`src/rtl/vc_decoder_pipe.sv`:
```
// vc_decoder_pipe
//   Pipelined, flow-controlled binary decoder. An index accepted on the input
//   val/rdy channel is decoded at enqueue time, as one-hot (MODE=0) or
//   thermometer (MODE=1). The decoded vector is stored in a 2-entry skid buffer
//   and presented on the output val/rdy channel. in_rdy and out_val are derived
//   from state registers only, so no rdy or val path crosses the block
//   combinationally.
//
// Optional feature macro: VC_DECODER_PIPE_OOR_EN
//   When defined, adds the out_oor port and a 1-bit out-of-range flag per entry.
//
// Parameters:
//   W_IN   index width in bits
//   W_OUT  decoded vector width, 1 .. 2**W_IN
//   MODE   0 = one-hot, 1 = thermometer
//
// Ports:
//   clk       clock, rising edge
//   reset     synchronous active-high reset
//   in_val    input index valid
//   in_rdy    block can accept an index this cycle (0 while reset is high)
//   in_bits   binary index
//   out_val   decoded vector valid
//   out_rdy   consumer accepts the vector this cycle
//   out_bits  decoded vector of the head entry (holds its last value when empty)
//   out_oor   head entry index was >= W_OUT (VC_DECODER_PIPE_OOR_EN only)
module vc_decoder_pipe #(
    parameter int unsigned W_IN  = 3,
    parameter int unsigned W_OUT = 8,
    parameter int unsigned MODE  = 0
) (
    input  logic             clk,
    input  logic             reset,
    input  logic             in_val,
    output logic             in_rdy,
    input  logic [W_IN-1:0]  in_bits,
    output logic             out_val,
    input  logic             out_rdy,
    output logic [W_OUT-1:0] out_bits
`ifdef VC_DECODER_PIPE_OOR_EN
    ,
    output logic             out_oor
`endif
);

    // Elaboration-time parameter checks.
    if (MODE > 1) begin : g_bad_mode
        $fatal(1, "vc_decoder_pipe: MODE must be 0 (one-hot) or 1 (thermometer)");
    end
    if (W_OUT < 1 || W_OUT > (2 ** W_IN)) begin : g_bad_width
        $fatal(1, "vc_decoder_pipe: W_OUT must be in 1 .. 2**W_IN");
    end

    localparam logic [1:0] StEmpty = 2'd0;
    localparam logic [1:0] StOne   = 2'd1;
    localparam logic [1:0] StTwo   = 2'd2;

    // One spare bit so W_OUT == 2**W_IN is representable in the range compare.
    localparam int unsigned WExt = W_IN + 1;
    typedef logic [WExt-1:0] idx_ext_t;

    logic [1:0]       state_q, state_d;
    logic [W_OUT-1:0] head_q, head_d;
    logic [W_OUT-1:0] skid_q, skid_d;
    logic [W_OUT-1:0] dec_bits;
    idx_ext_t         in_ext;
    logic             enq;
    logic             deq;

`ifdef VC_DECODER_PIPE_OOR_EN
    logic head_oor_q, head_oor_d;
    logic skid_oor_q, skid_oor_d;
    logic dec_oor;
`endif

    // Flow control comes from registered state only (reset gating aside).
    assign in_rdy  = ~reset && (state_q != StTwo);
    assign out_val = (state_q != StEmpty);
    assign enq     = in_val && in_rdy;
    assign deq     = out_val && out_rdy;

    assign out_bits = head_q;
`ifdef VC_DECODER_PIPE_OOR_EN
    assign out_oor  = head_oor_q;
`endif

    // Full-width compare: an index >= W_OUT matches no bit in one-hot mode and
    // exceeds every bit position in thermometer mode, giving zeros / ones.
    assign in_ext = {1'b0, in_bits};

    always_comb begin
        dec_bits = '0;
        for (int i = 0; i < W_OUT; i++) begin
            if (MODE == 0) begin
                dec_bits[i] = (in_ext == idx_ext_t'(i));
            end else begin
                dec_bits[i] = (idx_ext_t'(i) <= in_ext);
            end
        end
    end

`ifdef VC_DECODER_PIPE_OOR_EN
    assign dec_oor = (in_ext >= idx_ext_t'(W_OUT));
`endif

    always_comb begin
        state_d = state_q;
        head_d  = head_q;
        skid_d  = skid_q;
`ifdef VC_DECODER_PIPE_OOR_EN
        head_oor_d = head_oor_q;
        skid_oor_d = skid_oor_q;
`endif
        case (state_q)
            StEmpty: begin
                if (enq) begin
                    state_d = StOne;
                    head_d  = dec_bits;
`ifdef VC_DECODER_PIPE_OOR_EN
                    head_oor_d = dec_oor;
`endif
                end
            end
            StOne: begin
                if (enq && deq) begin
                    // Head leaves while the new entry takes its place.
                    head_d = dec_bits;
`ifdef VC_DECODER_PIPE_OOR_EN
                    head_oor_d = dec_oor;
`endif
                end else if (enq) begin
                    state_d = StTwo;
                    skid_d  = dec_bits;
`ifdef VC_DECODER_PIPE_OOR_EN
                    skid_oor_d = dec_oor;
`endif
                end else if (deq) begin
                    // Head register keeps its value so out_bits holds when empty.
                    state_d = StEmpty;
                end
            end
            StTwo: begin
                if (deq) begin
                    state_d = StOne;
                    head_d  = skid_q;
`ifdef VC_DECODER_PIPE_OOR_EN
                    head_oor_d = skid_oor_q;
`endif
                end
            end
            default: begin
                state_d = StEmpty;
            end
        endcase
    end

    always_ff @(posedge clk) begin
        if (reset) begin
            state_q <= StEmpty;
            head_q  <= '0;
            skid_q  <= '0;
`ifdef VC_DECODER_PIPE_OOR_EN
            head_oor_q <= 1'b0;
            skid_oor_q <= 1'b0;
`endif
        end else begin
            state_q <= state_d;
            head_q  <= head_d;
            skid_q  <= skid_d;
`ifdef VC_DECODER_PIPE_OOR_EN
            head_oor_q <= head_oor_d;
            skid_oor_q <= skid_oor_d;
`endif
        end
    end

endmodule

```
`config.mk`:
```
export PLATFORM = ihp-sg13g2
export DESIGN_NAME = vc_decoder_pipe
export DESIGN_NICKNAME = d
export VERILOG_FILES = /design/src/rtl/vc_decoder_pipe.sv
export SDC_FILE = /design/constraint.sdc
export NUM_CORES = 1
export LEC_CHECK = 0
export ABC_AREA = 1
export BUFFER_PORTS_ARGS = -buffer_cell sg13g2_buf_2
export CELL_PAD_IN_SITES_DETAIL_PLACEMENT = 1
export CELL_PAD_IN_SITES_GLOBAL_PLACEMENT = 2
export CORE_MARGIN = 17
export CORE_UTILIZATION = 25
export CTS_CLUSTER_DIAMETER = 200
export DETAILED_ROUTE_END_ITERATION = 7
export GPL_ROUTABILITY_DRIVEN = 0
export MAX_ROUTING_LAYER = Metal4
export PLACE_DENSITY_LB_ADDON = 0.1
export SYNTH_ARGS = -nofsm -noshare
export SYNTH_HDL_FRONTEND = slang
export SYNTH_SLANG_ARGS = --single-unit
```
`constraint.sdc`:
```
create_clock -name clk -period 1.5 [get_ports clk]
set_clock_uncertainty 0.15 [all_clocks]
set_input_delay 0.3 -clock clk [delete_from_list [all_inputs] [get_ports clk]]
set_output_delay 0.3 -clock clk [all_outputs]
set_load 0.02 [all_outputs]
```
==> results of run 1 <==
[kinds of logic after synthesis]
kind of cell           Yosys count  synth area share, %
AO/OA/AOI/OAI                    9                 4.50
flip-flops                      18                 45.6
AND/OR/NAND/NOR                 94                 42.3
buffers and inverters           21                 7.22
other                            1                0.375
[power by group through the flow]
stage / clock network [uW] / logic [uW] / registers (uW)
finish: 250 / 132 / 691
global route: 290 / 151 / 693
CTS: 266 / 136 / 691
global placement: 0 / 135 / 699
floorplan: 0 / 77.6 / 708
detailed placement: 0 / 136 / 699
[worst max-delay path: stages, from the launching register on]
cell	delay, ns
sg13g2_dfrbpq_1	0.25
sg13g2_inv_4	0.05
sg13g2_nor2_2	0.06
sg13g2_buf_1	0.18
sg13g2_nor2_1	0.06
sg13g2_buf_2	0.10
[layout make-up]
cell class,count,area (sq um),area share (%)
multi-input cells,103,905,39.0
flip-flops and latches,18,882,38.0
repair buffers,22,189,8.13
inverters,20,132,5.70
tie cells,18,131,5.63
clock buffers,5,72.6,3.13
clock inverters,2,10.9,0.469
[final timing paths]
kind | start | endpoint | slack [ns] | depth (start not counted)
max | state_q[1] | in_rdy | 0.16 | 5
min reg2reg | skid_q[4] | skid_q[4] | 0.17 | 2
max reg2reg | state_q[0] | skid_q[5] | 0.27 | 6
min | skid_q[4] | skid_q[4] | 0.17 | 2
[stage by stage]
step	utilization, %	area [sq um]	setup slack [ns]	hold WS, ns
floorplan	-	2060	0.377	0.135
global placement	30.8	2240	0.153	0.153
detailed placement	30.8	2240	0.138	0.153
CTS	32.0	2320	0.136	0.167
global route	32.0	2320	0.0510	0.184
finish	32.0	2320	0.158	0.167
[flip-flops by register name (all words and copies together) (netlist names)]
register and cells:
out_bits 8, skid_q 8, state_q 2
[cell usage in the layout, fill, tap and decap left out, drive strengths merged]
cell / instances
nor3: 11
a21oi: 8
nor2b: 19
nand3: 5
nand2: 33
inv: 22
buf: 27
o21ai: 1
dfrbpq: 18
tiehi: 18
nor2: 26
[layer usage]
metal / vias to the layer above / track usage [%]
Metal1: 525 / -
Metal2: 363 / 9.61
Metal3: 3 / 6.12
Metal4: 0 / 0
Metal5: - / -
==> impl_metrics.yaml, run 1 <==
outcome:
  outcome: "finished clean"
setup_path:
  worstSetupEndpointType: "output pin"
  arrival_ns: 0.89
  worst_setup_path_start_kind: "flip-flop"
  cp.required_ns: 1.05
  timing_worst_setup_path_type: "flip-flop to output pin"
  critical_path.max_fanout: 8
routing:
  drt_drc_violations_left: 0
  detail_route.first_pass.iterations: 4
  detailroute.wirelength.metal4_um: 7
  violation_count_after_the_first_detailed_routing_iteration: 29
  post_drt_via_cell_ratio: 4.74
  routed_wire_length_per_instance_um: 19.8
  routed_wl_um: 3720
  route.vias.total: 891
  top_signal_layer_used: "Metal4"
  wire_length_on_metal2_um: 2040
  metal3RoutedLength_um: 1670
  antenna_violating_nets_post_route: 0
logic_synthesis:
  postSynthCellCount: 143
  synth_seq_cells: 18
  synth_area_leader_cell: "sg13g2_dfrbpq_1"
  synth-seq-area-share_pct: 45.6
  yosys_warnings: 1
  postSynth.topFlopCell: "sg13g2_dfrbpq_1"
  postSynthAreaPerCell_sq_um: 13.5
  most_repeated_cell_in_the_gate_level_netlist_after_synthesis: "sg13g2_nand2_1"
  yosys-top-cells-area: "sg13g2_dfrbpq_1, sg13g2_nand2_1, sg13g2_nor2_1"
  netlist-cell-type-count: 18
  synth_common_cells: "sg13g2_nand2_1, sg13g2_nor2_1, sg13g2_dfrbpq_1, sg13g2_inv_1, sg13g2_nor2b_1"
  syn-cell-area_sq_mm: 0.00193
  netlist.area_leader.share_pct: 45.6
cells_and_area:
  fillerInstances: 566
  finalNetCount: 195
  drive_gt1_share_pct: 21.8
  post_layout_nonfiller_instances: 188
  n_antenna_cell: 0
  layout_overhead_on_the_synthesized_area_pct: 20.1
power:
  clock_power_share_pct: 23.3
  p_int_uw: 862
  power_frac_comb_pct: 12.3
  total_leakage_power_uw: 0.298
  ir_worst_vdd_mv: 2.35
  powerDensity_mw_per_mm2: 462
  power.sequential.fraction_pct: 64.4
  switchingPower_uw: 211
  net_sw_share_pct: 19.7
  total_power_uw: 1070
grt:
  grt_pass1_vias: 1002
  pin_count_of_the_biggest_net_entering_global_routing: 9
  first_pass_grt_wire_length_um: 6100
  leftover_overflow_at_the_end_of_global_routing: 0
  grt_usage_pct: 5.33
  antenna_found_initial: 0
clock_tree:
  post_cts_sizing_count: 0
  htree_num_levels: 2
  clock-root-buffer: "sg13g2_buf_4"
  cts_tree: "done"
  cts_buffers: 5
  clkTransAtPathRegs_ns: 0.04
  cts_setup_buffers: 0
  clk-insertion-delay-late_ns: 0.19
  cts_hold_repair.buffers: 0
  worst_case_clock_buffer_depth: 2
  clock-sinks: 18
floorplan:
  floorplan.tapcells: 0
  floorplan.initialDensity_pct: 26.6
  core_area_sq_mm: 0.00726
  dieWidth_um: 122
  io_pins: 17
  num_rows: 22
  die_area_sq_mm: 0.0149
  die_height_um: 122
sta:
  setup_viol: 0
  final_hold_viol_count: 0
  post-route-period-util_pct: 89.5
  worst_slew_margin_rel_pct: 90.3
  rsz0062_at_grt: "no"
  fin_setup_tns_ns: 0
  achievable-frequency_ghz: 0.745
  worst_slew_pin_slew_ns: 0.243
  fanout_violations: 0
  post-route-min-period_ns: 1.34
  slew_viol_final: 0
placement:
  dp_hpwl_um: 2930
  numPlacedInstances: 181
  port-buffer-count: 16
job:
  timing.max_cap.violations: 0
worst_hold_path:
  worstHoldPathType: "flip-flop to flip-flop"
No activity file was read; power rests on OpenSTA's default activity.
==> inputs of run 2 (changes only) <==
- CORE_ASPECT_RATIO: not set -> 0.75
- clock period: 1.5 -> 1.7 ns (I/O delays scaled with it)
==> impl_metrics.yaml, run 2 (synthesis results as in run 1) <==
setup_path:
  worstSetupEndpointType: "flip-flop"
  timing_worst_setup_path_type: "flip-flop to flip-flop"
  arrival_ns: 1.15
  critical_path.max_fanout: 6
  worst_setup_path_start_kind: "flip-flop"
  cp.required_ns: 1.61
clock_tree:
  cts_hold_repair.buffers: 0
  htree_num_levels: 2
  cts_tree: "done"
  clkTransAtPathRegs_ns: 0.04
  cts_setup_buffers: 0
  worst_case_clock_buffer_depth: 2
  clk-insertion-delay-late_ns: 0.19
  cts_buffers: 5
  clock-root-buffer: "sg13g2_buf_4"
  post_cts_sizing_count: 0
  clock-sinks: 18
floorplan:
  floorplan.initialDensity_pct: 26.6
  die_height_um: 110
  num_rows: 19
  die_area_sq_mm: 0.0149
  dieWidth_um: 136
  core_area_sq_mm: 0.00727
  floorplan.tapcells: 0
  io_pins: 17
sta:
  setup_slack_ns: 0.462
  achievable-frequency_ghz: 0.808
  fanout_violations: 0
  slew_viol_final: 0
  rsz0062_at_grt: "no"
  worst_slew_pin_slew_ns: 0.249
  final_hold_viol_count: 0
  post-route-min-period_ns: 1.24
  post-route-period-util_pct: 72.8
  worst_slew_margin_rel_pct: 90.1
  setup_viol: 0
  fin_setup_tns_ns: 0
cells_and_area:
  fillerInstances: 571
  finalNetCount: 194
  layout_overhead_on_the_synthesized_area_pct: 19.7
  n_antenna_cell: 0
  commonest_non_fill_non_tap_cell_in_the_layout: "sg13g2_nand2_1"
  final_cell_mix: "sg13g2_nand2_1, sg13g2_nor2_1, sg13g2_inv_1"
  drive_gt1_share_pct: 21.9
routing:
  route.vias.total: 926
  drt_drc_violations_left: 0
  violation_count_after_the_first_detailed_routing_iteration: 11
  antenna_violating_nets_post_route: 0
  routed_wl_um: 3590
  post_drt_via_cell_ratio: 4.95
  detail_route.first_pass.iterations: 4
  routed_wire_length_per_instance_um: 19.2
grt:
  grt_usage_pct: 5.15
  global_route.peak_usage_layer: "Metal2"
  leftover_overflow_at_the_end_of_global_routing: 0
  pin_count_of_the_biggest_net_entering_global_routing: 9
  metal3_usage_pct: 6.63
  first_pass_grt_wire_length_um: 6150
  grt_pass1_vias: 1059
  antenna_found_initial: 0
  use_metal4_pct: 0
  grt_use_metal2_pct: 8.44
power:
  powerDensity_mw_per_mm2: 407
  ir_worst_vdd_mv: 1.88
  total_leakage_power_uw: 0.297
job:
  timing.max_cap.violations: 0
outcome:
  outcome: "finished clean"
worst_hold_path:
  worstHoldPathType: "flip-flop to flip-flop"
placement:
  dp_hpwl_um: 2850
  place_worst_setup_slack_ns: 0.258
  port-buffer-count: 16
==> run 2: worst paths after layout <==
kind         slack (ns)  cells past startpoint         to  startpoint
max                0.46                      6  skid_q[1]  state_q[1]
min                0.17                      2  skid_q[1]   skid_q[1]
max reg2reg        0.46                      6  skid_q[1]  state_q[1]
min reg2reg        0.17                      2  skid_q[1]   skid_q[1]
==> run 2: power breakdown <==
part	switching (uW)	internal, uW	total [uW]
sequential	7.79	602	610
combinational	70.7	46.2	117
clock	103	112	215
==> run 2: per-stage QoR <==
stage	area (sq um)	power (uW)	instances	utilization, %	hold WS (ns)
after CTS	2320	955	187	31.8	0.171
after detailed placement	2230	736	180	30.7	0.158
after global placement	2230	735	180	30.7	0.152
final	2320	942	187	31.8	0.167
after global routing	2320	992	187	31.8	0.192
after floorplan	2060	693	160	-	0.135
==> run 2: final cells by class <==
type,count,area (sq um),share of cell area (%)
Sequential cell,18,882,38.1
Tie cell,18,131,5.64
Multi-Input combinational cell,103,905,39.1
Timing Repair Buffer,21,181,7.84
Inverter,20,132,5.72
Clock buffer,5,72.6,3.13
Clock inverter,2,10.9,0.470
==> run 2: metal layers <==
layer   wire length, um  up-vias
Metal1                -      520
Metal2             1840      406
Metal3             1750        0
Metal4                0        0
Metal5                0        -
==> run 2: worst max-delay path: stages, from the launching register on <==
cell	delay, ns
sg13g2_dfrbpq_1	0.23
sg13g2_inv_4	0.05
sg13g2_nand3_1	0.18
sg13g2_nor2b_2	0.21
sg13g2_buf_1	0.15
sg13g2_nor2_1	0.05
sg13g2_nor3_1	0.09
==> inputs of run 3 (changes only) <==
- ABC_AREA: 1 -> 0
- clock period: 1.7 -> 1.18 ns (I/O delays scaled with it)
==> impl_metrics.yaml, run 3 <==
setup_path:
  slowest_delay_ns: 0.21
  worstSetupEndpointType: "output pin"
  worst_path_max_delay_cell: "sg13g2_dfrbpq_2"
  cp_num_buf_inv: 2
  critical-path-top-delay-family: "flip-flops"
  crit_chain: "nor2b_2, buf_2, nor2_2, buf_8"
  worst_setup_path_start_kind: "flip-flop"
  arrival_ns: 0.76
  timing_worst_setup_path_type: "flip-flop to output pin"
  cp.required_ns: 0.79
  critical_path.max_fanout: 6
logic_synthesis:
  yosys_warnings: 1
  yosys-top-cells-area: "sg13g2_dfrbpq_1, sg13g2_a21oi_1, sg13g2_a221oi_1"
  netlist.area_leader.share_pct: 47.7
  postSynth.topFlopCell: "sg13g2_dfrbpq_1"
  netlist-cell-type-count: 24
  synth_common_cells: "sg13g2_dfrbpq_1, sg13g2_a21oi_1, sg13g2_nand2_1, sg13g2_a221oi_1"
  synth_area_leader_cell: "sg13g2_dfrbpq_1"
  postSynthAreaPerCell_sq_um: 16.1
  synth_seq_cells: 18
  synth-seq-area-share_pct: 47.7
  syn-cell-area_sq_mm: 0.00185
  postSynthCellCount: 115
  most_repeated_cell_in_the_gate_level_netlist_after_synthesis: "sg13g2_dfrbpq_1"
sta:
  setup_viol: 0
  final_hold_viol_count: 0
  worst_slew_margin_rel_pct: 93.5
  post-route-min-period_ns: 1.14
  achievable-frequency_ghz: 0.876
  rsz0062_at_grt: "yes"
  fin_setup_tns_ns: 0
  worst_slew_pin_slew_ns: 0.163
  slew_viol_final: 0
  fanout_violations: 0
  post-route-period-util_pct: 96.7
clock_tree:
  cts_buffers: 5
  clk-insertion-delay-late_ns: 0.19
  cts_hold_repair.buffers: 0
  cts_tree: "done"
  clock-root-buffer: "sg13g2_buf_4"
  clock-sinks: 18
  htree_num_levels: 2
  worst_case_clock_buffer_depth: 2
  clkTransAtPathRegs_ns: 0.04
cells_and_area:
  final_cell_mix: "sg13g2_buf_1, sg13g2_buf_2, sg13g2_tiehi"
  drive_gt1_share_pct: 21.3
  finalNetCount: 181
  n_antenna_cell: 0
  layout_overhead_on_the_synthesized_area_pct: 28.9
  fillerInstances: 527
  commonest_non_fill_non_tap_cell_in_the_layout: "sg13g2_buf_1"
routing:
  routed_wl_um: 3910
  detail_route.first_pass.iterations: 4
  route.vias.total: 961
  routed_wire_length_per_instance_um: 22.5
  violation_count_after_the_first_detailed_routing_iteration: 43
  drt_drc_violations_left: 0
  antenna_violating_nets_post_route: 0
  post_drt_via_cell_ratio: 5.52
grt:
  grt_usage_pct: 5.55
  pin_count_of_the_biggest_net_entering_global_routing: 9
  first_pass_grt_wire_length_um: 6480
  grt_pass1_vias: 1083
  leftover_overflow_at_the_end_of_global_routing: 0
  antenna_found_initial: 0
floorplan:
  die_area_sq_mm: 0.0144
  dieWidth_um: 133
  floorplan.tapcells: 0
  io_pins: 17
  num_rows: 19
  core_area_sq_mm: 0.00710
  floorplan.initialDensity_pct: 26.0
  die_height_um: 108
power:
  switchingPower_uw: 248
  total_power_uw: 1330
  net_sw_share_pct: 18.6
  ir_worst_vdd_mv: 3.32
  power.sequential.fraction_pct: 65.0
  p_int_uw: 1080
  powerDensity_mw_per_mm2: 559
  total_leakage_power_uw: 0.290
  power_frac_comb_pct: 11.5
  clock_power_share_pct: 23.5
job:
  timing.max_cap.violations: 0
placement:
  port-buffer-count: 16
  dp_hpwl_um: 3090
worst_hold_path:
  worstHoldPathType: "input port to flip-flop"
outcome:
  outcome: "finished clean"
run 3: cell types whose count changed in the layout (fill, tap and decap cells not counted), moves of 8 or more:
cell,change
sg13g2_nand2_1,-23
sg13g2_buf_1,+16
sg13g2_nor2_1,-16
sg13g2_inv_1,-12
sg13g2_a221oi_1,+8
run 3: path summary, 6_finish.rpt:
check | startpoint | end | slack (ns) | depth (start not counted)
worst max-delay path | state_q[1] | in_rdy | 0.04 | 4
worst min-delay path | in_bits[0] | skid_q[5] | 0.14 | 3
worst max register to register | state_q[0] | out_bits[2] | 0.07 | 4
worst min register to register | skid_q[4] | skid_q[4] | 0.16 | 2
run 3: final cells by class:
type / count / area (sq um) / area share [%]
flip-flops and latches: 18 / 885 / 37.2
multi-input cells: 81 / 826 / 34.7
clock inverters: 2 / 10.9 / 0.457
clock buffers: 5 / 72.6 / 3.05
repair buffers: 45 / 428 / 18.0
tie cells: 18 / 131 / 5.49
inverters: 5 / 27.2 / 1.14
run 3: cell families (layout without fill, tap and decap cells):
family | count (synthesis) | count (layout) | share of synthesized area (%)
AND/OR/NAND/NOR | 57 | 57 | 29.4
AO/OA/AOI/OAI | 23 | 23 | 13.7
flip-flops | 18 | 18 | 47.7
buffers and inverters | 15 | 57 | 7.76
other | 1 | 18 | 0.393
multiplexers | 1 | 1 | 1.08
run 3: power groups by stage:
stage	clock network, uW	registers, uW	logic [uW]
floorplan	0	882	79.1
global placement	0	873	148
detailed placement	0	874	147
CTS	329	865	153
global route	361	866	172
finish	313	865	152
run 3: metrics by stage:
step	hold WS [ns]	instance area [sq um]	cells	utilization (%)	setup WS [ns]
detailed placement	0.144	2240	164	31.6	-0.0220
floorplan	0.128	1970	132	-	0.0672
global route	0.137	2380	174	33.5	-0.0302
finish	0.143	2380	174	33.5	0.0386
global placement	0.141	2240	164	31.6	-0.0117
CTS	0.133	2360	171	33.2	0.00320
run 3: repair_timing:
item | CTS | global route
setup endpoints to repair | 3 | 9
setup buffers | 0 | 3
gates resized for setup | 7 | 1
pin swaps | 1 | 3
run 3: worst reg2reg max path, stage delays in order, from the launching register on:
cell and delay, ns:
sg13g2_dfrbpq_2 0.22, sg13g2_nor2b_1 0.09, sg13g2_or4_1 0.26, sg13g2_buf_2 0.12, sg13g2_a221oi_1 0.13
run 3: layer usage:
metal	vias up	routed length (um)	global-route usage, %
Metal1	530	-	-
Metal2	428	1960	9.10
Metal3	3	1940	7.10
Metal4	0	9	0
Metal5	-	0	-
